`config.mk`:
```
export PLATFORM = asap7
export DESIGN_NAME = shader_spi_loader
export DESIGN_NICKNAME = d
export VERILOG_FILES = /design/src/rtl/shader_spi_loader.sv
export SDC_FILE = /design/constraint.sdc
export NUM_CORES = 1
export LEC_CHECK = 0
export ABC_AREA = 1
export BUFFER_PORTS_ARGS = -buffer_cell BUFx4_ASAP7_75t_R
export CAP_MARGIN = 0
export CORE_MARGIN = 0.5
export CORE_UTILIZATION = 45
export CORNER = BC
export CTS_CLUSTER_DIAMETER = 5
export DETAILED_ROUTE_END_ITERATION = 6
export GPL_TIMING_DRIVEN = 0
export HOLD_SLACK_MARGIN = 15.0
export PLACE_DENSITY = 0.73
export SKIP_CTS_REPAIR_TIMING = 1
export SLEW_MARGIN = 30
export SYNTH_ARGS = -nofsm -noshare
export SYNTH_HDL_FRONTEND = slang
export SYNTH_SLANG_ARGS = --single-unit
```
`constraint.sdc`:
```
# times in ps, capacitances in fF
create_clock -name clk -period 230 [get_ports clk]
set_clock_uncertainty 15 [all_clocks]
set_input_delay 46 -clock clk [delete_from_list [all_inputs] [get_ports clk]]
set_output_delay 46 -clock clk [all_outputs]
set_load 2 [all_outputs]
```
`src/rtl/shader_spi_loader.sv`:
```
// SPI target that loads shader instruction bytes and the user-input register, committing writes only when shader fetch is idle.
// Define SPI_READBACK_EN to compile in the STATUS readback path on spi_miso.
module shader_spi_loader #(
  parameter int PROG_DEPTH = 16,
  localparam int ADDR_W = $clog2(PROG_DEPTH)
) (
  input  logic              clk,
  input  logic              rst_n,
  input  logic              spi_sclk,
  input  logic              spi_mosi,
  input  logic              spi_cs_n,
  output logic              spi_miso,
  input  logic              exec_active,
  output logic              mem_we,
  output logic [ADDR_W-1:0] mem_addr,
  output logic [7:0]        mem_wdata,
  output logic [7:0]        user_reg,
  output logic              overflow
);

  typedef enum logic [2:0] {IDLE, CMD, PROG, USER, STATUS, IGNORE} state_t;

  state_t state_q, state_d;

  logic [2:0]        sclk_sync;
  logic [1:0]        mosi_sync, cs_sync;
  logic              cs_prev;
  logic [2:0]        bit_cnt;
  logic [7:0]        shift_q;
  logic              pending_q;
  logic [ADDR_W-1:0] ptr_q, hold_addr, last_addr;
  logic [7:0]        hold_data, last_data;

  logic prog_byte, user_load, ovf_clr, ptr_clr, commit;

  // Three flops on sclk: two for metastability, the third for edge detection.
  always_ff @(posedge clk) begin
    if (!rst_n) begin
      sclk_sync <= '0;
      mosi_sync <= '0;
      cs_sync   <= 2'b11;
      cs_prev   <= 1'b1;
    end else begin
      // NOTE: sequential state uses non-blocking assignments so every flop samples pre-edge values.
      sclk_sync <= {sclk_sync[1:0], spi_sclk};
      mosi_sync <= {mosi_sync[0], spi_mosi};
      cs_sync   <= {cs_sync[0], spi_cs_n};
      cs_prev   <= cs_sync[1];
    end
  end

  logic       cs_s, cs_fall, sclk_rise, byte_done;
  logic [7:0] rx_byte;
  assign cs_s      = cs_sync[1];
  assign cs_fall   = cs_prev & ~cs_s;
  assign sclk_rise = sclk_sync[1] & ~sclk_sync[2];
  assign byte_done = ~cs_s & sclk_rise & (bit_cnt == 3'd7);
  assign rx_byte   = {shift_q[6:0], mosi_sync[1]};

  always_ff @(posedge clk) begin
    if (!rst_n) begin
      bit_cnt <= '0;
      shift_q <= '0;
    end else if (cs_s) begin
      bit_cnt <= '0;
    end else if (sclk_rise) begin
      shift_q <= rx_byte;
      bit_cnt <= bit_cnt + 3'd1;
    end
  end

`ifdef SPI_READBACK_EN
  logic status_start;
`endif

  always_comb begin
    // NOTE: every output of this block gets a default first, so no path infers a latch.
    state_d   = state_q;
    prog_byte = 1'b0;
    user_load = 1'b0;
    ovf_clr   = 1'b0;
    ptr_clr   = 1'b0;
`ifdef SPI_READBACK_EN
    status_start = 1'b0;
`endif
    if (cs_s) begin
      state_d = IDLE;
    end else begin
      case (state_q)
        IDLE: if (cs_fall) state_d = CMD;
        CMD: if (byte_done) begin
          case (rx_byte)
            8'h01: begin state_d = PROG; ptr_clr = 1'b1; end
            8'h02: state_d = USER;
`ifdef SPI_READBACK_EN
            8'h03: begin state_d = STATUS; status_start = 1'b1; end
`endif
            8'h04: begin state_d = IGNORE; ovf_clr = 1'b1; end
            default: state_d = IGNORE;
          endcase
        end
        PROG: prog_byte = byte_done;
        USER: if (byte_done) begin
          user_load = 1'b1;
          state_d   = IGNORE;
        end
        STATUS, IGNORE: state_d = state_q;
        default: state_d = IDLE;
      endcase
    end
  end

  // A commit in the same cycle frees the holding register, so a coincident byte is accepted.
  assign commit    = pending_q & ~exec_active;
  assign mem_we    = commit;
  assign mem_addr  = commit ? hold_addr : last_addr;
  assign mem_wdata = commit ? hold_data : last_data;

  always_ff @(posedge clk) begin
    if (!rst_n) begin
      state_q   <= IDLE;
      pending_q <= 1'b0;
      ptr_q     <= '0;
      hold_addr <= '0;
      hold_data <= '0;
      last_addr <= '0;
      last_data <= '0;
      user_reg  <= '0;
      overflow  <= 1'b0;
    end else begin
      state_q <= state_d;
      if (commit) begin
        last_addr <= hold_addr;
        last_data <= hold_data;
      end
      if (prog_byte && (!pending_q || commit)) begin
        hold_addr <= ptr_q;
        hold_data <= rx_byte;
        pending_q <= 1'b1;
        ptr_q     <= (ptr_q == ADDR_W'(PROG_DEPTH - 1)) ? '0 : ptr_q + 1'b1;
      end else begin
        if (prog_byte) overflow <= 1'b1;
        if (commit) pending_q <= 1'b0;
      end
      if (ptr_clr) ptr_q <= '0;
      if (ovf_clr) overflow <= 1'b0;
      if (user_load) user_reg <= rx_byte;
    end
  end

`ifdef SPI_READBACK_EN
  logic       sclk_fall, status_armed, miso_q;
  logic [7:0] status_sr;
  logic [5:0] ptr6;
  assign sclk_fall = ~sclk_sync[1] & sclk_sync[2];
  assign ptr6      = 6'(ptr_q);

  // The command byte's own trailing fall must not shift; arm on the first rise inside STATUS.
  always_ff @(posedge clk) begin
    if (!rst_n) begin
      miso_q       <= 1'b0;
      status_sr    <= '0;
      status_armed <= 1'b0;
    end else if (status_start) begin
      miso_q       <= overflow;
      status_sr    <= {pending_q, ptr6, 1'b0};
      status_armed <= 1'b0;
    end else if (state_q != STATUS) begin
      miso_q       <= 1'b0;
      status_sr    <= '0;
      status_armed <= 1'b0;
    end else begin
      if (sclk_rise) status_armed <= 1'b1;
      if (sclk_fall && status_armed) begin
        miso_q    <= status_sr[7];
        status_sr <= {status_sr[6:0], 1'b0};
      end
    end
  end
  assign spi_miso = miso_q;
`else
  assign spi_miso = 1'b0;
`endif

endmodule

```
==> flow_summary.toml, run 1 <==
[worst_setup_path]
start_kind = "flop"
crit_path_end_kind = "output pin"
cp_data_arrival_time_ps = 174
path_buf_inv = 2
path_class = "flop to output pin"
slowest_stage = "DFFHQNx2"
required_ps = 169
path_delay_family = "flip-flops"
critPathMaxStageDelay_ps = 49
critPathMaxFanout = 6
path_cells = "NOR2x2 > BUFx6f > NOR2x1 > AO21x1 > BUFx4f"

[die]
dieHeight_um = 10.8
die_w_um = 10.8
num_rows = 36
start_util_pct = 45.5
die_area_um2 = 116
ios = 29
core-area_um2 = 94.5

[synth]
ys_seq_area_share_pct = 40.0
netlist.area_leader.share_pct = 40.0
syn_area_um2 = 43.0
ys_types = 25
synth_warnings = 1
syn_area_per_cell_um2 = 0.134
synth_simple_gate_area_share_pct = 26.2
ys_ff_latch = 59
synth_adder_area_share_pct = 0
syn_inst = 322
synth-compound-area-share_pct = 23.3
synth_comb_area_leader = "simple AND/OR/NAND/NOR gates"
yosys.area.top_type = "DFFHQNx1"
synth-xor-area-share_pct = 1.12
synth.area.top_cells = "DFFHQNx1 (40%), AOI21x1 (9.0%), OAI21x1 (7.9%)"
syn-num-nets = 328

[job]
cap_violations = 0

[cells_and_area]
multiInputGateArea_um2 = 21.9
num-fill-cells = 478
areaGrowthSynthToFinish_pct = 18.3
fin_util_pct = 53.8
seq_area_um2 = 17.2
drive_gt1_share_pct = 33.1
nNetsFinal = 377
fin_cells = 447
fin_area_um2 = 50.9
diodes = 0

[placed_design]
preCtsSetupSlack_ps = 6.40
dpl_cell_area_um2 = 47.7
numPlacedInstances = 420
port_buffers = 26
dp_hpwl_um = 485
gp_congestion = 0.509

[clocking]
cts_buffers = 9
clock_latency_ps = 45
cts_sinks = 59
clkTransAtPathRegs_ps = 24
clockBufferDepth = 2
cts_root_buffer = "BUFx2"
tritoncts = "built"
htree_levels = 3

[run_status]
status = "finished with violations"
violations = "negative setup slack"

[power]
power_mw = 0.730
power.leakage_nw = 33.5
ir_drop_mv = 4.43
p_per_area_mw_per_mm2 = 14400

[drt]
routed_via_density = 5.86
dr_total_vias = 2621
drtIter0Drc = 68
drt-total-wl_um = 643
firstDrtPassIters = 2
detail_route.wl_per_cell_um = 1.44
drc = 0
ant_nets = 0

[timing]
worst_pin_slew_ps = 54.2
final.setup.tns_ps = -45.4
drv_slew = 0
setup_ws_ps = -5.36
fin_hold_ws_ps = 16.2
hold_viol_final = 0
slew_headroom_pct = 83.0
rsz0062_at_grt = "yes"
layout_min_cycle_time_ps = 235
max_freq_ghz = 4.25
timing.final.crit_share_pct = 102
setup_violations = 11

[grt]
grt-ovfl-total = 0
grt_pass1_wl_um = 1050
grt_pass1_vias = 2468
grtUsageTotal_pct = 7.38
grt_max_degree = 11

[hold_path]
hold_path_class = "flop to flop"
==> cell usage after synthesis (all sizes together) <==
library cell,number
NAND2,24
OR4,1
NOR2,29
INV,50
AO21,13
NOR3,3
OA21,16
OAI21,29
AND3,3
XOR2,3
AND2,18
NAND3,21
DFFHQN,59
OR2,2
AOI21,33
TIELO,1
BUF,17
==> cell type report <==
class                   count  share of cell area, %
plain buffers              17                   3.64
clock buffers              13                   2.90
clock inverters             2                  0.344
inverters                  50                   4.39
multi-input cells         195                   43.0
flip-flops and latches     59                   33.9
well taps                  72                   4.13
tie cells                   1                 0.0860
repair buffers             38                   7.65
==> routing by layer <==
layer | routed length, um | up-vias | GRT usage [%] | share of wire [%]
M7 | 0 | - | 0 | 0
M3 | 320 | 78 | 14.4 | 50
M5 | 18 | 0 | 3.05 | 2.8
M6 | 0 | 0 | 0 | 0
M2 | 275 | 1395 | 16.7 | 43
M4 | 28 | 33 | 1.94 | 4.4
M1 | - | 1115 | - | -
==> cells in the final DEF (no fill, tap or decap), types with 2 or more instances in the layout <==
cell	count
DFFHQNx1	58
INVx1	47
AOI21x1	33
OAI21x1	29
NOR2x1	23
BUFx2	23
NAND2x1	21
NAND3x1	20
AND2x2	18
OA21x2	16
BUFx4	14
AO21x1	13
BUFx4f	13
BUFx3	7
BUFx6f	7
NOR2x2	6
INVx2	3
AND3x1	3
NAND2x2	3
XOR2x2	3
BUFx12	3
NOR3x1	2
OR2x2	2
==> power by group <==
group          switching [mW]  internal, mW  leakage, nW
clock network           0.148         0.156         1.29
registers             0.00218         0.386         9.67
logic                  0.0225        0.0159         22.5
==> worst paths after layout <==
check	start	end	slack, ps	cells past startpoint
min	sclk_sync[0]$_SDFF_PN0_	sclk_sync[1]$_SDFF_PN0_	16	1
max	pending_q$_SDFFE_PN0P_	mem_addr[1]	-5	5
max reg2reg	state_q[1]$_SDFFE_PP0P_	hold_addr[1]$_SDFFE_PN0P_	21	7
min reg2reg	sclk_sync[0]$_SDFF_PN0_	sclk_sync[1]$_SDFF_PN0_	16	1
==> kinds of logic (layout without fill, tap and decap cells) <==
logic type | Yosys count | count (layout)
other cells | 1 | 1
flops | 59 | 59
compound gates | 91 | 91
buf+inv | 67 | 120
simple gates | 101 | 101
xor+xnor | 3 | 3
No activity file was read; power rests on OpenSTA's default activity.
==> inputs of run 2 (changes only) <==
ABC_AREA = unset   (was 1)
==> run 2 against run 1 <==
The flow still finishes with violations (negative setup slack). Combinational power fell by 38%. First-iteration DRC count shrank 28%. Final area shrank 14%. Flip-flop and latch count did not move. Global-route usage about the same. Die area shrank 15%. Critical path depth is 1 higher. Total power fell by 4.1%. Register-to-register slack worse by 5 ps. Synthesized area fell by 16%. Critical path type unchanged. Largest power group unchanged.
==> flow_summary.toml, run 2 <==
[drt]
ant_nets = 0
drc = 0
drtIter0Drc = 49
routed_via_density = 6.04
drt-total-wl_um = 559
detail_route.wl_per_cell_um = 1.46
dr_total_vias = 2315
firstDrtPassIters = 4

[cells_and_area]
fin_util_pct = 57.2
fin_area_um2 = 43.8
drive_gt1_share_pct = 46.1
final_common_cell = "DFFHQNx1"
fin_cells = 383
areaGrowthSynthToFinish_pct = 21.7
nNetsFinal = 320
diodes = 0
final_cell_mix = "DFFHQNx1 (59), NAND2x1 (38), INVx1 (32)"

[power]
power.leakage_nw = 31.2
ir_drop_mv = 3.36
power_mw = 0.700
p_per_area_mw_per_mm2 = 16000

[synth]
ys_types = 28
netlist.area_leader.share_pct = 47.8
synth.area.top_cells = "DFFHQNx1 (48%), OA211x2 (10%), NAND2x1 (9.2%)"
syn_area_um2 = 36.0
syn_inst = 266
yosys.area.top_type = "DFFHQNx1"
syn_area_per_cell_um2 = 0.135
synth_flop_cell = "DFFHQNx1"
ys_ff_latch = 59
yosys-top-cells-count = "DFFHQNx1 (59), NAND2x1 (38), AND2x2 (34)"
ys_async_sr_fraction_pct = 0
synth_warnings = 1
ys_seq_area_share_pct = 47.8
yosysMostFrequentCell = "DFFHQNx1"
syn-num-nets = 272

[placed_design]
dp_hpwl_um = 401
preCtsSetupSlack_ps = -5.57
numPlacedInstances = 357
port_buffers = 27
dpl_cell_area_um2 = 40.6
gp_congestion = 0.519

[timing]
setup_ws_ps = -7.85
max_freq_ghz = 4.20
slew_headroom_pct = 86.3
worst_pin_slew_ps = 43.9
fin_hold_ws_ps = 22.5
setup_violations = 10
layout_min_cycle_time_ps = 238
timing.final.crit_share_pct = 103
rsz0062_at_grt = "yes"
hold_viol_final = 0
final.setup.tns_ps = -68.4
drv_slew = 0

[die]
core-area_um2 = 76.5
num_rows = 32
die_w_um = 9.94
die_area_um2 = 98.8
ios = 29
start_util_pct = 47.0
dieHeight_um = 9.94

[worst_setup_path]
crit_path_end_kind = "output pin"
crit_cells = 6
critPathMaxFanout = 5
path_delay_family = "buffers and inverters"
critPathMaxStageDelay_ps = 40
path_class = "flop to output pin"
start_kind = "flop"
slowest_stage = "DFFHQNx1"
path_cells = "OR2x2 > INVx3 > BUFx6f > AND2x4 > AOI21x1 > BUFx4f"
cp_data_arrival_time_ps = 177
path_buf_inv = 3
ff2ff_path_depth = 8
required_ps = 169

[job]
cap_violations = 0

[clocking]
tritoncts = "built"
cts_root_buffer = "BUFx2"
clock_latency_ps = 45
cts_buffers = 9
cts_sinks = 59
htree_levels = 3
clkTransAtPathRegs_ps = 23
clockBufferDepth = 2

[grt]
grtUsageTotal_pct = 7.42
grt_max_degree = 11
grt_pass1_wl_um = 922
grt-ovfl-total = 0
grt_pass1_vias = 2123

[hold_path]
hold_depth = 3
hold_path_class = "input port to flop"

[run_status]
status = "finished with violations"
violations = "negative setup slack"
-- run 2: layout make-up --
type / instances / area [um^2]
Timing Repair Buffer: 37 / 3.70
Inverter: 34 / 1.53
Tie cell: 1 / 0.0437
Multi-Input combinational cell: 156 / 16.1
Buffer: 16 / 1.69
Tap cell: 64 / 1.87
Fill cell: 410 / 32.7
Clock inverter: 2 / 0.175
Sequential cell: 59 / 17.2
Clock buffer: 14 / 1.43
-- run 2: worst reg2reg max path, delay by kind of cell (launching register included) --
| family | cells | stage delay [ps] |
|---|---|---|
| buf+inv | 4 | 63 |
| flops | 1 | 44 |
| simple gates | 4 | 86 |
-- run 2: final timing paths --
kind | start | end | slack, ps
worst max-delay path | pending_q$_SDFFE_PN0P_ | mem_addr[1] | -8
worst min-delay path | exec_active | pending_q$_SDFFE_PN0P_ | 22
worst max register to register | sclk_sync[2]$_SDFF_PN0_ | ptr_q[0]$_SDFFE_PP0P_ | 16
worst min register to register | cs_sync[0]$_SDFF_PN1_ | cs_sync[1]$_SDFF_PN1_ | 26
-- run 2: metal layers --
| layer | global-route usage, % | wire length (um) | vias up |
|---|---|---|---|
| M2 | 17.0 | 234 | 1229 |
| M3 | 13.5 | 265 | 93 |
| M1 | - | - | 973 |
| M4 | 2.86 | 41 | 20 |
| M5 | 3.19 | 16 | 0 |
| M7 | 0 | 0 | - |
| M6 | 0 | 0 | 0 |
-- run 2: where the power goes --
part | internal, mW | switching (mW)
registers | 0.386 | 0.00217
clock network | 0.142 | 0.146
logic | 0.0119 | 0.0119
total | 0.540 | 0.160
-- run 2: kinds of logic (layout without fill, tap and decap cells) --
group,count (synthesis),in the layout,share of synthesized area [%]
AOI/OAI and AO/OA,52,52,16.7
xor gates and xnor gates,3,3,1.34
buffers and inverters,50,103,8.63
DFF,59,59,47.8
other,1,1,0.122
and+or+nand+nor,101,101,25.3
==> inputs of run 3 (changes only) <==
ABC_AREA = 1   (was unset)
MAX_ROUTING_LAYER = M5   (was unset)
==> run 3 against run 2 <==
The flow still finishes with violations (negative setup slack). Core utilization fell by 3.4 points. Flip-flop and latch count unchanged. Global-route usage rose by 2.2 points. Worst hold slack worse by 6.4 ps. Die area rose by 17%. Sequential power about the same. Largest cell class is now multi-input gates. Register-to-register slack improved by 5 ps. Via count increased by 12%. Maximum frequency rose by 1.0%. Worst setup slack better by 2.4 ps. Highest routed layer unchanged. Largest power group unchanged. Sequential share of layout area fell by 5.4 points. Critical endpoint unchanged. Cell count is 17% higher. Critical path type unchanged.
==> flow_summary.toml, run 3 (same netlist as run 1, synthesis figures left out) <==
[hold_path]
hold_path_class = "flop to flop"

[timing]
layout_min_cycle_time_ps = 235
drv_slew = 0
worst_pin_slew_ps = 54.3
max_freq_ghz = 4.25
rsz0062_at_grt = "yes"
setup_violations = 11
setup_ws_ps = -5.47
final.setup.tns_ps = -44.6
timing.final.crit_share_pct = 102
slew_headroom_pct = 83.0
hold_viol_final = 0

[clocking]
clkTransAtPathRegs_ps = 24
clock_latency_ps = 45
cts_sinks = 59
clockBufferDepth = 2
tritoncts = "built"
cts_buffers = 9
cts_root_buffer = "BUFx2"
htree_levels = 3

[cells_and_area]
num-fill-cells = 478
final_common_cell = "DFFHQNx1"
nNetsFinal = 377
diodes = 0
areaGrowthSynthToFinish_pct = 18.3
seq_area_um2 = 17.2
multiInputGateArea_um2 = 21.9
drive_gt1_share_pct = 33.1
final_cell_mix = "DFFHQNx1 (58), INVx1 (47), AOI21x1 (33)"
fin_area_um2 = 50.9

[power]
p_sw_mw = 0.173
ir_drop_mv = 4.43
internal_power_mw = 0.558
power.leakage_nw = 33.5
swShare_pct = 23.6
p_per_area_mw_per_mm2 = 14400
seqPwrFrac_pct = 53.2
p_comb_share_pct = 5.3
power_mw = 0.730
pwr-share-clk_pct = 41.5

[worst_setup_path]
slowest_stage = "DFFHQNx2"
crit_path_end_kind = "output pin"
path_class = "flop to output pin"
required_ps = 169
path_cells = "NOR2x2 > BUFx6f > NOR2x1 > AO21x1 > BUFx4f"
critPathMaxStageDelay_ps = 49
r2r_setup_slack_ps = 21
start_kind = "flop"
cp_data_arrival_time_ps = 174
critPathMaxFanout = 6

[run_status]
violations = "negative setup slack"
status = "finished with violations"

[die]
start_util_pct = 45.5
num_rows = 36
die_area_um2 = 116
die_w_um = 10.8
ios = 29
core-area_um2 = 94.5
dieHeight_um = 10.8

[drt]
dr_total_vias = 2603
routed_via_density = 5.82
ant_nets = 0
drtIter0Drc = 57
detail_route.wl_per_cell_um = 1.44
firstDrtPassIters = 2
drc = 0
drt-total-wl_um = 644

[job]
cap_violations = 0

[grt]
grtUsageTotal_pct = 9.58
grt_pass1_vias = 2475
grt_pass1_wl_um = 1050
grt_max_degree = 11
grt-ovfl-total = 0

[placed_design]
dpl_cell_area_um2 = 47.7
preCtsSetupSlack_ps = 6.34
port_buffers = 26
dp_hpwl_um = 485
gp_congestion = 0.538
run 3: cell types whose count changed in the layout (fill, tap and decap cells not counted), sizes merged, moves of 12 or more:
cell,previous run,this run
AND2,34,18
AO21,1,13
AOI21,13,33
INV,36,52
NAND2,38,24
NAND3,0,21
NOR2,1,29
OA21,3,16
OA211,31,0
OAI21,2,29
run 3: cell type report:
type                       instances  area share [%]
multi-input combinational        195            43.0
buffer                            17            3.64
timing repair buffer              38            7.65
tie                                1          0.0860
clock inverter                     2           0.344
inverter                          50            4.39
tap                               72            4.13
clock buffer                      13            2.90
sequential                        59            33.9
run 3: critical path: cells and delay by family (launching register included):
kind	cells	cell delay, ps
flops	1	49
buf+inv	2	33
simple gates	2	25
compound gates	1	20
run 3: per-layer routing:
metal	global-route usage (%)	wire (um)
M2	16.5	280
M3	14.5	319
M4	2.01	25
M5	3.05	18
M6	-	0
M7	-	0
run 3: power by group through the flow:
stage | Combinational, mW | Clock (mW) | Sequential [mW]
2_1_floorplan | 0.0302 | 0 | 0.404
3_3_place_gp | 0.0359 | 0 | 0.404
3_5_place_dp | 0.0361 | 0 | 0.404
4_1_cts | 0.0362 | 0.307 | 0.389
5_1_grt | 0.0402 | 0.320 | 0.389
6_report | 0.0385 | 0.303 | 0.389
run 3: per-stage QoR:
step	util, %	hold slack, ps	cells
after floorplan	-	15.4	322
after global placement	50.5	17.4	420
after CTS	52.3	0.603	435
after global routing	53.8	17.3	447
after detailed placement	50.5	15.7	420
final	53.8	16.1	447
run 3: final timing paths:
check,start,to,cells after the start
setup / recovery,pending_q$_SDFFE_PN0P_,mem_addr[1],5
hold / removal,sclk_sync[0]$_SDFF_PN0_,sclk_sync[1]$_SDFF_PN0_,1
setup reg to reg,state_q[1]$_SDFFE_PP0P_,hold_addr[2]$_SDFFE_PN0P_,7
hold reg to reg,sclk_sync[0]$_SDFF_PN0_,sclk_sync[1]$_SDFF_PN0_,1
